## config.mk

```make
export PLATFORM = asap7
export DESIGN_NAME = pio_pulse_seq_flat
export DESIGN_NICKNAME = d
export VERILOG_FILES = /design/src/rtl/pio_pulse_seq_pkg.sv /design/src/rtl/pio_pulse_seq_if.sv /design/src/rtl/pio_tick_div.sv /design/src/rtl/pio_pulse_seq.sv /design/src/flat_wrapper.sv
export SDC_FILE = /design/constraint.sdc
export NUM_CORES = 1
export LEC_CHECK = 0
export BUFFER_PORTS_ARGS = -buffer_cell BUFx3_ASAP7_75t_R
export CAP_MARGIN = 20
export CORE_ASPECT_RATIO = 1.25
export CORE_MARGIN = 1
export CORE_UTILIZATION = 60
export CORNER = BC
export CTS_CLUSTER_SIZE = 25
export DETAILED_ROUTE_END_ITERATION = 16
export HOLD_SLACK_MARGIN = 3.0
export PLACE_DENSITY = 0.86
export SYNTH_ARGS = -nofsm -noshare
export SYNTH_HDL_FRONTEND = slang
export SYNTH_SLANG_ARGS = --single-unit
```

## constraint.sdc

```tcl
# times in ps, capacitances in fF
create_clock -name clk_clk -period 590 [get_ports clk_clk]
set_input_delay 59 -clock clk_clk [delete_from_list [all_inputs] [get_ports clk_clk]]
set_output_delay 59 -clock clk_clk [all_outputs]
set_load 1 [all_outputs]
```

## src/rtl/pio_pulse_seq_pkg.sv

```systemverilog
// rtl/pio_pulse_seq_pkg.sv - shared types and field positions for the PIO pulse sequencer
//
// Purpose: opcode and FSM state enums plus bit positions of the command word
// (pio_cmd) and status word (pio_status).
// Ports: none (package).
package pio_pulse_seq_pkg;

  typedef enum logic [2:0] {
    OP_NOP        = 3'd0,
    OP_SET_DELAY  = 3'd1,
    OP_SET_WIDTH  = 3'd2,
    OP_SET_PERIOD = 3'd3,
    OP_SET_COUNT  = 3'd4,
    OP_ARM        = 3'd5,
    OP_FIRE       = 3'd6,
    OP_ABORT      = 3'd7
  } opcode_e;

  // Encodings are visible to software through pio_status[4:3].
  typedef enum logic [1:0] {
    ST_IDLE  = 2'd0,
    ST_ARMED = 2'd1,
    ST_DELAY = 2'd2,
    ST_PULSE = 2'd3
  } state_e;

  localparam int CMD_TOG    = 15;
  localparam int CMD_OP_HI  = 14;
  localparam int CMD_OP_LO  = 12;
  localparam int CMD_ARG_HI = 11;

  localparam int STS_ACK    = 7;
  localparam int STS_BUSY   = 6;
  localparam int STS_ERR    = 5;
  localparam int STS_ST_HI  = 4;
  localparam int STS_ST_LO  = 3;
  localparam int STS_OP_HI  = 2;

endpackage

```

## src/rtl/pio_pulse_seq_if.sv

```systemverilog
// rtl/pio_pulse_seq_if.sv - HPS PIO command/status bus bundle
//
// Purpose: groups the pio_0 command export and the pio_1 status export.
// Signals: pio_cmd[15:0] (HPS -> fabric), pio_status[7:0] (fabric -> HPS).
// Modports: master (HPS side), slave (sequencer side).
interface pio_pulse_seq_if;
  logic [15:0] pio_cmd;
  logic [7:0]  pio_status;

  modport master (output pio_cmd, input pio_status);
  modport slave  (input pio_cmd, output pio_status);
endinterface

```

## src/rtl/pio_tick_div.sv

```systemverilog
// rtl/pio_tick_div.sv - timing tick prescaler with synchronous clear
//
// Purpose: emits o_tick once every PRESCALE clocks; i_clr restarts the count
// so the first tick after a clear lands exactly PRESCALE clocks later.
// Ports: clk, rst (async, active-high), i_clr (sync restart), o_tick (strobe).
module pio_tick_div #(
  parameter int PRESCALE = 1
) (
  input  logic clk,
  input  logic rst,
  input  logic i_clr,
  output logic o_tick
);
  localparam int DW = (PRESCALE > 1) ? $clog2(PRESCALE) : 1;
  localparam logic [DW-1:0] LAST = DW'(PRESCALE - 1);

  logic [DW-1:0] r_cnt;

  always_ff @(posedge clk or posedge rst) begin
    if (rst) begin
      r_cnt <= '0;
    end else if (i_clr || (r_cnt == LAST)) begin
      r_cnt <= '0;
    end else begin
      r_cnt <= r_cnt + DW'(1);
    end
  end

  assign o_tick = (r_cnt == LAST);
endmodule

```

## src/rtl/pio_pulse_seq.sv

```systemverilog
// rtl/pio_pulse_seq.sv - command-driven delayed/counted pulse-train sequencer
//
// Purpose: decodes toggle-handshaked commands from the HPS PIO, holds the
// delay/width/period/count configuration and generates the pulse train.
// Ports: clk_clk, reset_reset (async, active-high), pio (slave modport:
// pio_cmd in, pio_status out), trig_in (rising-edge start), pulse_out,
// seq_done (one-cycle strobe at the end of a finite train).
// Build option: PIO_PULSE_SEQ_TRIG_SYNC_EN adds a 2-flop synchronizer on trig_in.
module pio_pulse_seq
  import pio_pulse_seq_pkg::*;
#(
  parameter int CNT_W    = 12,
  parameter int PRESCALE = 1
) (
  input  logic            clk_clk,
  input  logic            reset_reset,
  pio_pulse_seq_if.slave  pio,
  input  logic            trig_in,
  output logic            pulse_out,
  output logic            seq_done
);
  logic [15:0]      r_cmd_q;
  logic             r_ack_q, r_err, r_high, r_seq_done, r_trig_d;
  logic [2:0]       r_last_op;
  logic [CNT_W-1:0] r_delay, r_width, r_period, r_count, r_remain, r_ticks;
  state_e           r_state;

  state_e           w_state_nxt;
  logic             w_high_nxt, w_restart, w_done, w_tick, w_term, w_busy;
  logic             w_exec, w_abort, w_fire, w_arm, w_cfg_err, w_last;
  logic             w_trig_src, w_trig_rise;
  opcode_e          w_op;
  logic [CNT_W-1:0] w_arg, w_d_len, w_w_len, w_l_len, w_len;
  logic [CNT_W:0]   w_diff;

  // A command executes once per toggle flip of the registered command word.
  assign w_exec    = (r_cmd_q[CMD_TOG] != r_ack_q);
  assign w_op      = opcode_e'(r_cmd_q[CMD_OP_HI:CMD_OP_LO]);
  assign w_arg     = r_cmd_q[CNT_W-1:0];
  assign w_busy    = (r_state != ST_IDLE);
  assign w_abort   = w_exec && (w_op == OP_ABORT);
  assign w_cfg_err = w_exec && w_busy && (w_op != OP_NOP) && (w_op != OP_ABORT);
  assign w_fire    = w_exec && !w_busy && (w_op == OP_FIRE);
  assign w_arm     = w_exec && !w_busy && (w_op == OP_ARM);

`ifdef PIO_PULSE_SEQ_TRIG_SYNC_EN
  logic [1:0] r_trig_sync;
  always_ff @(posedge clk_clk or posedge reset_reset) begin
    if (reset_reset) r_trig_sync <= '0;
    else             r_trig_sync <= {r_trig_sync[0], trig_in};
  end
  assign w_trig_src = r_trig_sync[1];
`else
  assign w_trig_src = trig_in;
`endif
  assign w_trig_rise = w_trig_src & ~r_trig_d;

  // Phase lengths in ticks; zero settings behave as one tick.
  assign w_d_len = (r_delay == '0) ? CNT_W'(1) : r_delay;
  assign w_w_len = (r_width == '0) ? CNT_W'(1) : r_width;
  assign w_diff  = {1'b0, r_period} - {1'b0, w_w_len};
  assign w_l_len = (w_diff[CNT_W] || (w_diff == '0)) ? CNT_W'(1) : w_diff[CNT_W-1:0];

  always_comb begin
    w_len = CNT_W'(1);
    if (r_state == ST_DELAY)     w_len = w_d_len;
    else if (r_state == ST_PULSE) w_len = r_high ? w_w_len : w_l_len;
  end

  assign w_term = w_tick && (r_ticks == (w_len - CNT_W'(1)));
  // remain was already decremented at the end of the preceding high phase.
  assign w_last = (r_count != '0) && (r_remain == '0);

  pio_tick_div #(.PRESCALE(PRESCALE)) u_div (
    .clk    (clk_clk),
    .rst    (reset_reset),
    .i_clr  (w_restart),
    .o_tick (w_tick)
  );

  // State register
  always_ff @(posedge clk_clk or posedge reset_reset) begin
    if (reset_reset) begin
      r_state <= ST_IDLE;
      r_high  <= 1'b0;
    end else begin
      r_state <= w_state_nxt;
      r_high  <= w_high_nxt;
    end
  end

  // Next-state logic; ABORT overrides triggers and phase ends.
  always_comb begin
    w_state_nxt = r_state;
    w_high_nxt  = r_high;
    w_restart   = 1'b0;
    w_done      = 1'b0;
    if (w_abort) begin
      w_state_nxt = ST_IDLE;
      w_high_nxt  = 1'b0;
      w_restart   = 1'b1;
    end else begin
      case (r_state)
        ST_IDLE: begin
          if (w_fire) begin
            w_state_nxt = ST_DELAY;
            w_restart   = 1'b1;
          end else if (w_arm) begin
            w_state_nxt = ST_ARMED;
            w_restart   = 1'b1;
          end
        end
        ST_ARMED: begin
          if (w_trig_rise) begin
            w_state_nxt = ST_DELAY;
            w_restart   = 1'b1;
          end
        end
        ST_DELAY: begin
          if (w_term) begin
            w_state_nxt = ST_PULSE;
            w_high_nxt  = 1'b1;
            w_restart   = 1'b1;
          end
        end
        ST_PULSE: begin
          if (w_term) begin
            w_restart = 1'b1;
            if (r_high) begin
              w_high_nxt = 1'b0;
            end else if (w_last) begin
              w_state_nxt = ST_IDLE;
              w_done      = 1'b1;
            end else begin
              w_high_nxt = 1'b1;
            end
          end
        end
        default: w_state_nxt = ST_IDLE;
      endcase
    end
  end

  // Outputs are decoded from registered state so reset clears them at once.
  always_comb begin
    pulse_out      = (r_state == ST_PULSE) && r_high;
    seq_done       = r_seq_done;
    pio.pio_status = {r_ack_q, w_busy, r_err, r_state, r_last_op};
  end

  // Command capture, configuration and counters
  always_ff @(posedge clk_clk or posedge reset_reset) begin
    if (reset_reset) begin
      r_cmd_q    <= '0;
      r_ack_q    <= 1'b0;
      r_err      <= 1'b0;
      r_last_op  <= '0;
      r_delay    <= '0;
      r_width    <= CNT_W'(1);
      r_period   <= CNT_W'(2);
      r_count    <= CNT_W'(1);
      r_remain   <= '0;
      r_ticks    <= '0;
      r_seq_done <= 1'b0;
      r_trig_d   <= 1'b0;
    end else begin
      r_cmd_q    <= pio.pio_cmd;
      r_trig_d   <= w_trig_src;
      r_seq_done <= w_done;

      if (w_restart)   r_ticks <= '0;
      else if (w_tick) r_ticks <= r_ticks + CNT_W'(1);

      if (!w_abort && w_term && (r_state == ST_DELAY))
        r_remain <= r_count;
      else if (!w_abort && w_term && (r_state == ST_PULSE) && r_high && (r_count != '0))
        r_remain <= r_remain - CNT_W'(1);

      if (w_exec) begin
        r_ack_q   <= r_cmd_q[CMD_TOG];
        r_last_op <= w_op;
        r_err     <= w_cfg_err;
        if (!w_busy) begin
          case (w_op)
            OP_SET_DELAY:  r_delay  <= w_arg;
            OP_SET_WIDTH:  r_width  <= w_arg;
            OP_SET_PERIOD: r_period <= w_arg;
            OP_SET_COUNT:  r_count  <= w_arg;
            default: ;
          endcase
        end
      end
    end
  end
endmodule

```

## src/flat_wrapper.sv

```systemverilog
// flat-port wrapper written by rule: the top's interface ports become plain ports
module pio_pulse_seq_flat import pio_pulse_seq_pkg::*;
#(
  parameter int CNT_W    = 12,
  parameter int PRESCALE = 1
)
  (clk_clk, reset_reset, trig_in, pulse_out, seq_done, pio_pio_cmd, pio_pio_status);
  pio_pulse_seq_if pio_i ();
  input  logic clk_clk;
  input  logic reset_reset;
  input  logic trig_in;
  output logic pulse_out;
  output logic seq_done;
  input wire logic [$bits(pio_i.pio_cmd)-1:0] pio_pio_cmd;
  output wire logic [$bits(pio_i.pio_status)-1:0] pio_pio_status;
  assign pio_i.pio_cmd = pio_pio_cmd;
  assign pio_pio_status = pio_i.pio_status;
  pio_pulse_seq #(.CNT_W(CNT_W), .PRESCALE(PRESCALE)) u_core (.clk_clk(clk_clk), .reset_reset(reset_reset), .pio(pio_i), .trig_in(trig_in), .pulse_out(pulse_out), .seq_done(seq_done));
endmodule
```

=== Word-level counts from Yosys, hierarchy flattened ===
Index checks and enable logic that the tools add are counted.

* Register bits after elaboration: 99
* Latch bits: 0
* Bits in writable memories: 0
* Memory bits (read-only): 0
* Input bits: 19
* Output and inout port bits: 10
* Logic and storage cells: 117
* Memories kept: 0

* $add $sub $neg: 5
* Multipliers: 0
* Div/mod/pow operators: 0
* Magnitude comparators: 0
* Equality and inequality tests: 20
* Shift-type cells: 0
* Multiplexer cells: 37
* Bitwise gates (word level): 4
* Reductions and logical operators: 36

{| class="wikitable"
|+ Operators by type and width
! operator !! count
|-
| 12-bit two-way mux || 10
|-
| 12-bit logical NOT || 3
|-
| 12-bit by 1-bit subtractor with 12-bit output (second input constant) || 2
|-
| 1-bit two-way mux || 16
|-
| 2-bit two-way mux || 8
|-
| 1-bit logical AND || 15
|-
| 3-bit AND reduction || 5
|-
| 13-bit logical NOT || 1
|-
| 12-bit by 12-bit subtractor with 13-bit output || 1
|-
| 12-bit by 1-bit adder with 12-bit output (second input constant) || 1
|-
| 12-bit == test || 1
|-
| 3-bit == test (second input constant) || 4
|-
| 3-bit by 1-bit != test with 1-bit output (second input constant) || 4
|-
| 12-bit nonzero test || 1
|-
| 2-bit one-hot mux with 4 select lines || 1
|-
| 3-bit by 2-bit == test with 1-bit output (second input constant) || 2
|-
| 3-bit != test (second input constant) || 2
|-
| 6-bit AND reduction || 1
|-
| 3-bit nonzero test || 2
|-
| 2-bit == test (second input constant) || 2
|-
| 4-bit by 1-bit != test with 1-bit output (second input constant) || 1
|-
| 2-bit nonzero test || 2
|-
| 3-bit by 1-bit == test with 1-bit output (second input constant) || 1
|-
| 1-bit NOT || 3
|-
| 11 further kinds || 13
|}

=== Logic depth before layout (Yosys ltp) ===
Gate-level depths: netlist of the first run.

* Depth in word-level cells: 18
* Depth in mapped cells: 19
* Mapped depth without buffers: 15

=== By module ===
Synthesis of the first run repeated with hierarchy kept, for this count alone.

* Cells, all modules: 640
* Area, all modules: 92.102 um^2

{| class="wikitable"
|+ By module, submodules not included
! module !! times used !! cells each !! area each (um^2) !! sequential area each (um^2)
|-
| pio_pulse_seq || 1 || 638 || 91.985 || 37.150
|-
| pio_tick_div || 1 || 2 || 0.117 || 0.000
|}

=== Least setup slack after synthesis of the first run ===
Ideal clock, no wire load.

* Path type: register to register
* Start point: register u_core.r_width[4]
* End point: register u_core.r_remain[7]
* Library setup time: 14.9 ps
* Arrival time: 432.8 ps
* Required time: 575.1 ps
* Slack: 142.3 ps
* Stages on the path, launching flop included: 18
* Path buffers: 2
* Clock period less this slack: 447.7 ps
* Cell sequence: DFFASRHQNx1 XNOR2x2 AND2x2 AO32x1 AOI22x1 AO21x2 AO221x1 BUFx6f OA222x2 OA211x2 AND4x2 XNOR2x2 OA211x2 AND4x2 AND3x4 BUFx2 AOI211x1 NOR2x1

* Cells in the longest elaborated chain, start to end: 17
* Elaborated cells between the ends (all ways): 19
* Classes of those cells: 2 x add/sub; 1 x eq/ne; 6 x mux; 10 x reduce/logical

{| class="wikitable"
|+ RTL lines
! item !! line !! source
|-
| from (decl) || pio_pulse_seq.sv:25 || <nowiki>logic [CNT_W-1:0] r_delay, r_width, r_period, r_count, r_remain, r_ticks;</nowiki>
|-
| from (signal assigned) || pio_pulse_seq.sv:186 || <nowiki>OP_SET_WIDTH: r_width <= w_arg;</nowiki>
|-
| 12-bit logical NOT || pio_pulse_seq.sv:60 || <nowiki>assign w_w_len = (r_width == '0) ? CNT_W'(1) : r_width;</nowiki>
|-
| 12-bit two-way mux * || pio_pulse_seq.sv:60 ||
|-
| 12-bit by 12-bit subtractor with 13-bit output || pio_pulse_seq.sv:61 || <nowiki>assign w_diff = {1'b0, r_period} - {1'b0, w_w_len};</nowiki>
|-
| 13-bit logical NOT || pio_pulse_seq.sv:62 || <nowiki>assign w_l_len = (w_diff[CNT_W] || (w_diff == '0)) ? CNT_W'(1) : w_diff[CNT_W-1:0];</nowiki>
|-
| 1-bit logical OR || pio_pulse_seq.sv:62 ||
|-
| 12-bit two-way mux || pio_pulse_seq.sv:62 ||
|-
| 12-bit two-way mux * (2 in series) || pio_pulse_seq.sv:67 || <nowiki>else if (r_state == ST_PULSE) w_len = r_high ? w_w_len : w_l_len;</nowiki>
|-
| 12-bit two-way mux * || pio_pulse_seq.sv:66 || <nowiki>if (r_state == ST_DELAY) w_len = w_d_len;</nowiki>
|-
| 12-bit by 1-bit subtractor with 12-bit output * || pio_pulse_seq.sv:70 || <nowiki>assign w_term = w_tick && (r_ticks == (w_len - CNT_W'(1)));</nowiki>
|-
| 12-bit == test * || pio_pulse_seq.sv:70 ||
|-
| 1-bit logical AND * || pio_pulse_seq.sv:70 ||
|-
| 1-bit logical AND * || pio_pulse_seq.sv:174, pio_pulse_seq.sv:176 ||
|-
| 1-bit logical AND (3 in series) || pio_pulse_seq.sv:176 || <nowiki>else if (!w_abort && w_term && (r_state == ST_PULSE) && r_high && (r_count != '0))</nowiki>
|-
| 2-bit nonzero test (no line) || n/a ||
|-
| to (signal assigned) || pio_pulse_seq.sv:175 || <nowiki>r_remain <= r_count;</nowiki>
|-
| to (signal assigned) || pio_pulse_seq.sv:177 || <nowiki>r_remain <= r_remain - CNT_W'(1);</nowiki>
|-
| to (decl) || pio_pulse_seq.sv:25 ||
|}

Every way passes the cells marked *; elsewhere a longest branch is shown, timed or not.
A chain may end at the register's enable or synchronous reset.

=== Worst setup path in the final report of the first run ===
* Start point: register u_core.r_width[4]
* End point: register u_core.r_remain[5]

Same word-level chain as after synthesis.

==> impl_metrics.py, run 1 <==
metrics = {
    "finish": {
        "area_delta_synth_final_pct": 10.96,
        "drive_above_1_share": 0.3029,
        "diodes": 0,
        "final_nets": 747,
        "final_util": 0.6787,
    },
    "routing": {
        "m3WireLength_um": 1026,
        "routedWlPerCell_um": 2.119,
        "drtPass1Iterations": 4,
        "wirelength_m2_um": 541,
        "drc": 0,
        "ant_nets": 0,
        "via_per_inst": 7.448,
        "wl_m4_um": 153,
        "drtIter0Drc": 261,
        "wirelength_um": 1765,
        "dr_total_vias": 6204,
    },
    "worst_setup_path": {
        "reg2reg_slack_ps": 61,
        "critPathLaunchType": "register",
        "end_kind": "register",
        "crit_path_max_fanout": 23,
        "crit_arrival_ps": 567,
        "timing.rr.start": "u_core.r_width[4]$_DFFE_PP0P_",
        "r2r_cells": 15,
        "crit_required_ps": 628,
        "r2r_end": "u_core.r_remain[5]$_DFFE_PP0P_",
        "critPathKind": "reg -> reg",
    },
    "hold_path": {
        "hold_end": "u_core.r_cmd_q[5]$_DFF_PP0_",
        "worstHoldPathCells": 1,
        "hp-class": "in -> reg",
        "hold_start": "pio_pio_cmd[5]",
    },
    "global_route": {
        "grt_pass1_wl_um": 2811,
        "grt_max_degree": 68,
        "grt_pass1_vias": 5715,
        "grtUsageTotal": 0.1074,
        "grt_overflow": 0,
    },
    "logic_synthesis": {
        "syn_inst": 609,
        "synthArstFlopShare": 1.000,
        "synthTopCellsByArea": "DFFASRHQNx1, XNOR2x2, NAND2x1, AND3x1, AOI21x1",
        "synthDominantCellAreaShare": 0.4124,
        "yosysMostFrequentCell": "DFFASRHQNx1",
        "synth_common_cells": "DFFASRHQNx1, INVx1, NAND2x1, AND3x1, AND2x2",
        "synth_seq_cells": 98,
        "ys_seq_area_frac": 0.4124,
        "synth_ff_type": "DFFASRHQNx1",
        "avgSynthCellArea_um2": 0.1479,
        "ys_types": 44,
        "yosysWarnings": 1,
        "synth_area_um2": 90.08,
        "synth_area_leader_cell": "DFFASRHQNx1",
    },
    "floorplanning": {
        "core_area_um2": 147.3,
        "die_w_um": 12.96,
        "rows": 50,
        "chipHeight_um": 15.70,
        "ios": 29,
        "die_area_um2": 203.4,
        "start_util": 0.6117,
    },
    "clocking": {
        "cts_root_buf": "BUFx4",
        "clk_pin_slew_ps": 22,
        "h-tree-depth": 3,
        "cts_buffers": 9,
        "clk_latency_ps": 51,
        "cts.sinks": 98,
        "tritoncts": "built",
        "cts.path.max_buffers": 2,
    },
    "placement": {
        "gp_congestion": 0.5959,
        "portBuffers": 28,
        "place_hpwl_um": 1348,
    },
    "run": {
        "maxCapViolations": 0,
    },
    "timing": {
        "fmax_mhz": 1891,
        "max-slew-margin-rel": 0.2959,
        "setup_tns_ps": 0,
        "final-setup-viol-count": 0,
        "worstMarginPinSlew_ps": 225.3,
        "hold_violations": 0,
        "drv_slew": 0,
        "post-route-min-period_ps": 528.8,
        "fin_skew_ps": 4.231,
        "rsz0062_at_grt": "false",
        "period_share": 0.8963,
    },
    "pwr": {
        "ir_drop_v": 0.005434,
        "leakage_nw": 48.97,
        "power_mw": 1.614,
        "power_density_nw_per_um2": 16150,
    },
    "run_status": {
        "status": "finished, final reports clean",
    },
}
==> final cells by class <==
type / instances / area (µm²)
tap: 100 / 2.916
fill: 687 / 47.31
sequential: 98 / 37.15
multi-input combinational: 415 / 47.28
timing repair buffer: 45 / 3.703
clock buffer: 11 / 1.268
tie: 98 / 4.287
inverter: 61 / 2.683
clock inverter: 5 / 0.6561
==> flip-flops by register name (all words and copies together), names as in the netlist <==
register	cells
u_core.r_cmd_q	16
u_core.r_count	12
u_core.r_delay	12
u_core.r_period	12
u_core.r_remain	12
u_core.r_ticks	12
u_core.r_width	12
u_core.r_last_op	3
u_core.r_state	2
u_core.r_ack_q	1
u_core.r_err	1
u_core.r_high	1
u_core.r_trig_d	1
u_core.seq_done	1
==> cells in the final DEF, fill, tap and decap left out, types with 3 or more instances in the layout <==
| cell type | count |
|---|---|
| OR3x1 | 21 |
| NAND2x1 | 53 |
| OA222x2 | 6 |
| BUFx2 | 16 |
| DFFASRHQNx1 | 98 |
| AO31x2 | 6 |
| OA211x2 | 7 |
| OA22x2 | 4 |
| AOI22x1 | 3 |
| OAI21x1 | 16 |
| INVx1 | 60 |
| BUFx3 | 29 |
| AO32x1 | 11 |
| TIEHIx1 | 98 |
| AND5x1 | 3 |
| AOI221x1 | 3 |
| OR2x2 | 12 |
| XOR2x2 | 11 |
| AND4x1 | 11 |
| INVx3 | 3 |
| XNOR2x2 | 32 |
| OA21x2 | 36 |
| AOI21x1 | 32 |
| AND2x2 | 37 |
| NOR2x1 | 10 |
| AO221x1 | 12 |
| AOI211x1 | 10 |
| AND3x1 | 43 |
| BUFx4 | 9 |
| AO21x1 | 9 |
| OR4x1 | 4 |
| AO22x1 | 6 |
==> through the flow <==
stage                     hold slack [ps]  cells  setup slack, ps  instance area (µm²)
after floorplan                     35.37    706            142.3                94.32
after global placement              36.78    801            78.28                96.85
after detailed placement            37.56    801            68.98                96.85
after CTS                           3.483    817            66.40                98.78
after global routing                3.076    833            51.56                99.95
final                               5.956    833            61.19                99.95
==> worst max-delay path, cell delays in order, from the launching register on <==
cell         delay, ps
DFFASRHQNx1         61
XNOR2x2             37
AND2x2              20
AO32x1              27
AOI22x1             15
AO21x2              21
AO221x1             60
OA222x2             43
OA211x2             24
AND4x2              31
XNOR2x2             24
OA211x2             19
AND4x2              34
AND3x2              50
AO32x1              29
AO21x1              12
==> metal layers <==
layer	up-vias	track usage	part of all wire
M1	2269	-	-
M2	3474	0.2186	0.31
M3	420	0.2482	0.58
M4	41	0.02457	0.087
M5	0	0.02597	0.025
M6	0	0	0
M7	-	0	0
==> worst max path at each step <==
stage	from	slack (ps)	endpoint	cells after the start
final	u_core.r_width[4]$_DFFE_PP0P_	61	u_core.r_remain[5]$_DFFE_PP0P_	15
after global routing	u_core.r_width[4]$_DFFE_PP0P_	52	u_core.r_remain[5]$_DFFE_PP0P_	15
after CTS	u_core.r_width[4]$_DFFE_PP0P_	66	u_core.r_remain[5]$_DFFE_PP0P_	15
after detailed placement	u_core.r_width[4]$_DFFE_PP0P_	69	u_core.r_remain[5]$_DFFE_PP0P_	15
after global placement	u_core.r_width[4]$_DFFE_PP0P_	78	u_core.r_remain[5]$_DFFE_PP0P_	15
after floorplan	u_core.r_width[4]$_DFFE_PP0P_	142	u_core.r_remain[7]$_DFFE_PP0P_	17
==> power by group <==
group | internal [mW] | switching, mW | total (mW)
registers | 0.360 | 0.136 | 0.497
clock network | 0.0577 | 0.0886 | 0.146
logic | 0.507 | 0.465 | 0.971
==> what timing repair did <==
item / CTS / global route
setup buffers: 0 / 0
hold buffers: 0 / 16
hold endpoints to repair: 0 / 16
resized for setup: 0 / 0
==> cell families after synthesis <==
logic type | count (synthesis) | synth area share
buf+inv | 95 | 0.06216
compound gates | 166 | 0.2365
xor+xnor | 44 | 0.07850
simple gates | 204 | 0.2085
other cells | 1 | 0.0004856
fa+ha+maj | 1 | 0.001457
flops | 98 | 0.4124
Power figures use the tool's default switching activity.
==> run 2, diff against run 1 <==
--- a/config.mk
+++ b/config.mk
@@ -14,7 +14,7 @@
 export CTS_CLUSTER_SIZE = 25
 export DETAILED_ROUTE_END_ITERATION = 16
 export HOLD_SLACK_MARGIN = 3.0
-export PLACE_DENSITY = 0.86
+export PLACE_DENSITY = 0.8
 export SYNTH_ARGS = -nofsm -noshare
 export SYNTH_HDL_FRONTEND = slang
 export SYNTH_SLANG_ARGS = --single-unit
==> run 2 against run 1 <==
Maximum frequency is 1.1% lower. Combinational power hardly changed. Hold slack improved by 8.5 ps. Clock-buffer cell count fell by 1. Flip-flop and latch count did not move. Sequential share of layout area fell by 0.13 points. Via count grew 0.40%. Final area up 0.36%. Die area stayed put. First-iteration DRC count down 43%. Worst setup slack got worse by 6.1 ps. Critical path type unchanged. Largest power group unchanged.
==> impl_metrics.py, run 2 (synthesis gave the netlist of run 1 again) <==
metrics = {
    "run_status": {
        "status": "finished, final reports clean",
    },
    "placement": {
        "gp_congestion": 0.5988,
        "portBuffers": 28,
        "place_hpwl_um": 1341,
        "place_inst": 801,
    },
    "finish": {
        "largest_reg_flops": 16,
        "area_delta_synth_final_pct": 11.36,
        "final_nets": 748,
        "diodes": 0,
        "most-common-layout-cells": "DFFASRHQNx1, TIEHIx1, INVx1",
        "top_register": "u_core.r_cmd_q",
        "drive_above_1_share": 0.3038,
        "layout.cells.non_filler": 834,
    },
    "pwr": {
        "leakage_nw": 49.13,
        "switching_power_mw": 0.6928,
        "power_density_nw_per_um2": 16120,
        "clkPwrFrac": 0.094,
        "switching_share": 0.4284,
        "ir_drop_v": 0.007380,
        "internal_power_mw": 0.9242,
        "pwr-share-seq": 0.307,
        "comb_power_share": 0.599,
    },
    "routing": {
        "via_per_inst": 7.469,
        "routedWlPerCell_um": 2.121,
        "wl_m4_um": 168,
        "ant_nets": 0,
        "wirelength_um": 1769,
        "drc": 0,
        "dr_total_vias": 6229,
        "drtIter0Drc": 149,
        "drtPass1Iterations": 4,
        "m3WireLength_um": 1003,
        "wirelength_m2_um": 568,
    },
    "floorplanning": {
        "core_area_um2": 147.3,
        "ios": 29,
        "start_util": 0.6117,
        "die_w_um": 12.96,
        "rows": 50,
        "chipHeight_um": 15.70,
        "die_area_um2": 203.4,
    },
    "timing": {
        "max-slew-margin-rel": 0.2972,
        "setup_tns_ps": 0,
        "post-route-min-period_ps": 534.9,
        "drv_slew": 0,
        "worstMarginPinSlew_ps": 224.9,
        "fmax_mhz": 1869,
        "fin_skew_ps": 5.255,
        "hold_slack_ps": 14.48,
        "final-setup-viol-count": 0,
        "hold_violations": 0,
        "rsz0062_at_grt": "false",
        "period_share": 0.9066,
    },
    "clocking": {
        "clk_pin_slew_ps": 26,
        "cts.sinks": 98,
        "tritoncts": "built",
        "clk_latency_ps": 52,
        "cts_setup_buffers": 0,
        "cts.path.max_buffers": 2,
        "post_cts_resized": 0,
        "cts_root_buf": "BUFx4",
        "h-tree-depth": 3,
        "cts_buffers": 9,
        "hold_buffers": 13,
    },
    "global_route": {
        "grt_max_degree": 63,
        "grtUsageTotal": 0.1063,
        "grt_pass1_vias": 5576,
        "grt_overflow": 0,
        "grt_pass1_wl_um": 2769,
    },
    "worst_setup_path": {
        "slowest_stage": "DFFASRHQNx1",
        "path_delay_family": "compound AO/OA/AOI/OAI gates",
        "critPathKind": "reg -> reg",
        "slowest_delay_ps": 64,
        "end_kind": "register",
        "critPathLaunchType": "register",
        "crit_start": "u_core.r_period[7]$_DFFE_PP0P_",
        "crit_path_max_fanout": 23,
        "path_buf_inv": 0,
        "crit_arrival_ps": 573,
        "timing.rr.start": "u_core.r_period[7]$_DFFE_PP0P_",
        "cp_cell_sequence": "XNOR2x2, AND4x1, AND3x1, AOI22x1, AO21x2, AO221x1, OA222x2, OA211x2, AND4x2, XNOR2x2, OA211x2, AND4x2, AND3x2, AO32x1, AO21x1",
        "reg2reg_slack_ps": 55,
        "crit_required_ps": 628,
    },
    "hold_path": {
        "hold_start": "pio_pio_cmd[4]",
        "hp-class": "in -> reg",
    },
    "run": {
        "maxCapViolations": 0,
    },
}
-- run 2: per-stage QoR --
stage               utilization  power, mW  cell area [µm²]  setup slack [ps]
floorplan                     -      1.368            94.32             142.3
global placement         0.6577      1.443            96.85             78.40
detailed placement       0.6577      1.458            96.85             67.77
CTS                      0.6792      1.608            100.0             64.27
global route             0.6812      1.662            100.3             48.08
finish                   0.6812      1.617            100.3             55.08
-- run 2: final timing paths --
path | end | depth (start not counted)
setup / recovery | u_core.r_remain[5]$_DFFE_PP0P_ | 15
hold / removal | u_core.r_cmd_q[4]$_DFF_PP0_ | 2
setup reg to reg | u_core.r_remain[5]$_DFFE_PP0P_ | 15
hold reg to reg | u_core.r_ack_q$_DFFE_PP0P_ | 1
max in group asynchronous | u_core.r_width[3]$_DFFE_PP0P_ | 3
min in group asynchronous | u_core.r_trig_d$_DFF_PP0_ | 2
-- run 2: worst register-to-register path, delay by kind of cell (launching register included) --
kind	cells	stage delay, ps
simple gates	5	156
compound gates	8	243
xor+xnor	2	60
flops	1	64
-- run 2: layout make-up --
type	instances	area, µm²
multi-input cells	415	47.28
fillers	717	46.95
flip-flops and latches	98	37.15
tie cells	98	4.287
repair buffers	46	3.776
well taps	100	2.916
inverters	61	2.683
clock buffers	10	1.152
clock inverters	6	1.064
-- run 2: power by group through the flow --
stage               combinational (mW)  sequential (mW)  clock, mW
floorplan                        0.913            0.456          0
global placement                 0.945            0.498          0
detailed placement               0.957            0.501          0
CTS                              0.961            0.493      0.154
global route                      1.00            0.502      0.160
finish                           0.969            0.496      0.152
-- run 2: metal layers --
metal	GRT usage	share of wire
M2	0.2267	0.32
M3	0.2418	0.57
M4	0.02636	0.095
M5	0.01778	0.016
M6	0	0
M7	0	0
==> run 3, diff against run 2 <==
==> constraint.sdc (replaced) <==
# times in ps, capacitances in fF
create_clock -name clk_clk -period 680 [get_ports clk_clk]
set_input_delay 68 -clock clk_clk [delete_from_list [all_inputs] [get_ports clk_clk]]
set_output_delay 68 -clock clk_clk [all_outputs]
set_load 1 [all_outputs]
==> run 3 against run 2 <==
Clock power decreased by 18%. Clock skew decreased by 0.39 ps. Critical path depth unchanged. Sequential power decreased by 13%. Combinational power decreased by 14%. Global-route usage decreased by 0.10 points.
==> impl_metrics.py, run 3 (synthesis gave the netlist of run 1 again) <==
metrics = {
    "timing": {
        "fin_skew_ps": 4.865,
        "setup_tns_ps": 0,
        "max-slew-margin-rel": 0.4391,
        "drv_slew": 0,
        "worstMarginPinSlew_ps": 179.5,
        "fmax_mhz": 1872,
        "final-setup-viol-count": 0,
        "period_share": 0.7855,
        "post-route-min-period_ps": 534.1,
        "rsz0062_at_grt": "false",
        "setup_ws_ps": 145.9,
        "hold_violations": 0,
    },
    "clocking": {
        "h-tree-depth": 3,
        "cts_root_buf": "BUFx4",
        "cts_setup_buffers": 0,
        "clk_latency_ps": 50,
        "hold_buffers": 0,
        "cts.sinks": 98,
        "post_cts_resized": 0,
        "cts.path.max_buffers": 2,
        "clk_pin_slew_ps": 25,
        "cts_buffers": 9,
        "tritoncts": "built",
    },
    "worst_setup_path": {
        "crit_required_ps": 716,
        "critPathLaunchType": "register",
        "crit_arrival_ps": 570,
        "crit_path_max_fanout": 23,
        "slowest_stage": "AO221x1",
        "end_kind": "register",
        "critPathKind": "reg -> reg",
        "slowest_delay_ps": 61,
        "cp_cell_sequence": "XNOR2x2, AND2x2, AO32x1, AOI22x1, AO21x2, AO221x1, OA222x2, OA211x2, AND4x2, XNOR2x2, OA211x2, AND4x2, AND3x2, AO32x1, AO21x1",
    },
    "placement": {
        "gp_congestion": 0.6049,
        "dp_slack_ps": 158.3,
        "portBuffers": 28,
        "place_hpwl_um": 1333,
        "dpl_cell_area_um2": 96.85,
    },
    "routing": {
        "wirelength_m2_um": 568,
        "m3WireLength_um": 966,
        "dr_total_vias": 6100,
        "drc": 0,
        "wirelength_um": 1729,
        "via_per_inst": 7.466,
        "drtIter0Drc": 141,
        "ant_nets": 0,
        "drtPass1Iterations": 4,
        "routedWlPerCell_um": 2.116,
        "wl_m4_um": 154,
    },
    "run": {
        "maxCapViolations": 0,
    },
    "run_status": {
        "status": "finished, final reports clean",
    },
    "finish": {
        "largest_reg_flops": 16,
        "top_register": "u_core.r_cmd_q",
        "fin_area_um2": 98.53,
        "final_nets": 731,
        "diodes": 0,
        "drive_above_1_share": 0.2873,
        "most-common-layout-cells": "DFFASRHQNx1, TIEHIx1, INVx1",
        "area_delta_synth_final_pct": 9.388,
    },
    "pwr": {
        "power_density_nw_per_um2": 14130,
        "ir_drop_v": 0.005950,
        "leakage_nw": 48.26,
    },
    "floorplanning": {
        "core_area_um2": 147.3,
        "ios": 29,
        "start_util": 0.6117,
        "rows": 50,
        "chipHeight_um": 15.70,
        "die_area_um2": 203.4,
        "die_w_um": 12.96,
    },
    "global_route": {
        "grt_max_degree": 57,
        "grt_pass1_vias": 5654,
        "grtUsageTotal": 0.1053,
        "grt_overflow": 0,
        "grt_pass1_wl_um": 2767,
    },
    "hold_path": {
        "hp-class": "in -> reg",
    },
}
==> run 3: worst paths after layout <==
kind / start / end / slack, ps / cells after the start
worst max-delay path: u_core.r_width[4]$_DFFE_PP0P_ / u_core.r_remain[5]$_DFFE_PP0P_ / 146 / 15
worst min-delay path: pio_pio_cmd[4] / u_core.r_cmd_q[4]$_DFF_PP0_ / 13 / 1
worst max register to register: u_core.r_width[4]$_DFFE_PP0P_ / u_core.r_remain[5]$_DFFE_PP0P_ / 146 / 15
worst min register to register: u_core.r_cmd_q[15]$_DFF_PP0_ / u_core.r_ack_q$_DFFE_PP0P_ / 36 / 1
max in group asynchronous: reset_reset / u_core.r_width[0]$_DFFE_PP1P_ / 488 / 3
min in group asynchronous: reset_reset / u_core.r_trig_d$_DFF_PP0_ / 59 / 2
==> run 3: layout make-up <==
| type | count | area (µm²) |
|---|---|---|
| fillers | 747 | 48.73 |
| multi-input cells | 415 | 47.28 |
| flip-flops and latches | 98 | 37.15 |
| tie cells | 98 | 4.287 |
| well taps | 100 | 2.916 |
| inverters | 61 | 2.683 |
| repair buffers | 29 | 2.537 |
| clock buffers | 11 | 1.225 |
| clock inverters | 5 | 0.4520 |
==> run 3: metal layers <==
metal,share of wire,track usage
M4,0.089,0.02378
M6,0,0
M2,0.33,0.2218
M5,0.023,0.02417
M7,0,0
M3,0.56,0.2383
==> run 3: critical path: cells and delay by family, from the launching register on <==
family,cells,cell delay (ps)
simple gates,4,134
xor+xnor,2,61
compound gates,9,255
flops,1,61
==> run 3: stage by stage <==
stage               cells  utilization  power (mW)  hold WS (ps)
finish                817       0.6691       1.392         13.01
floorplan             706            -       1.187         35.37
global route          817       0.6691       1.433         10.69
CTS                   817       0.6691       1.386         12.65
global placement      801       0.6577       1.252         36.75
detailed placement    801       0.6577       1.264         37.73
==> run 3: where the power goes <==
group          internal, mW  switching, mW  leakage, nW  total (mW)
Clock                0.0489         0.0765         1.30       0.125
Combinational         0.438          0.400         35.6       0.837
Sequential            0.312          0.117         11.4       0.430
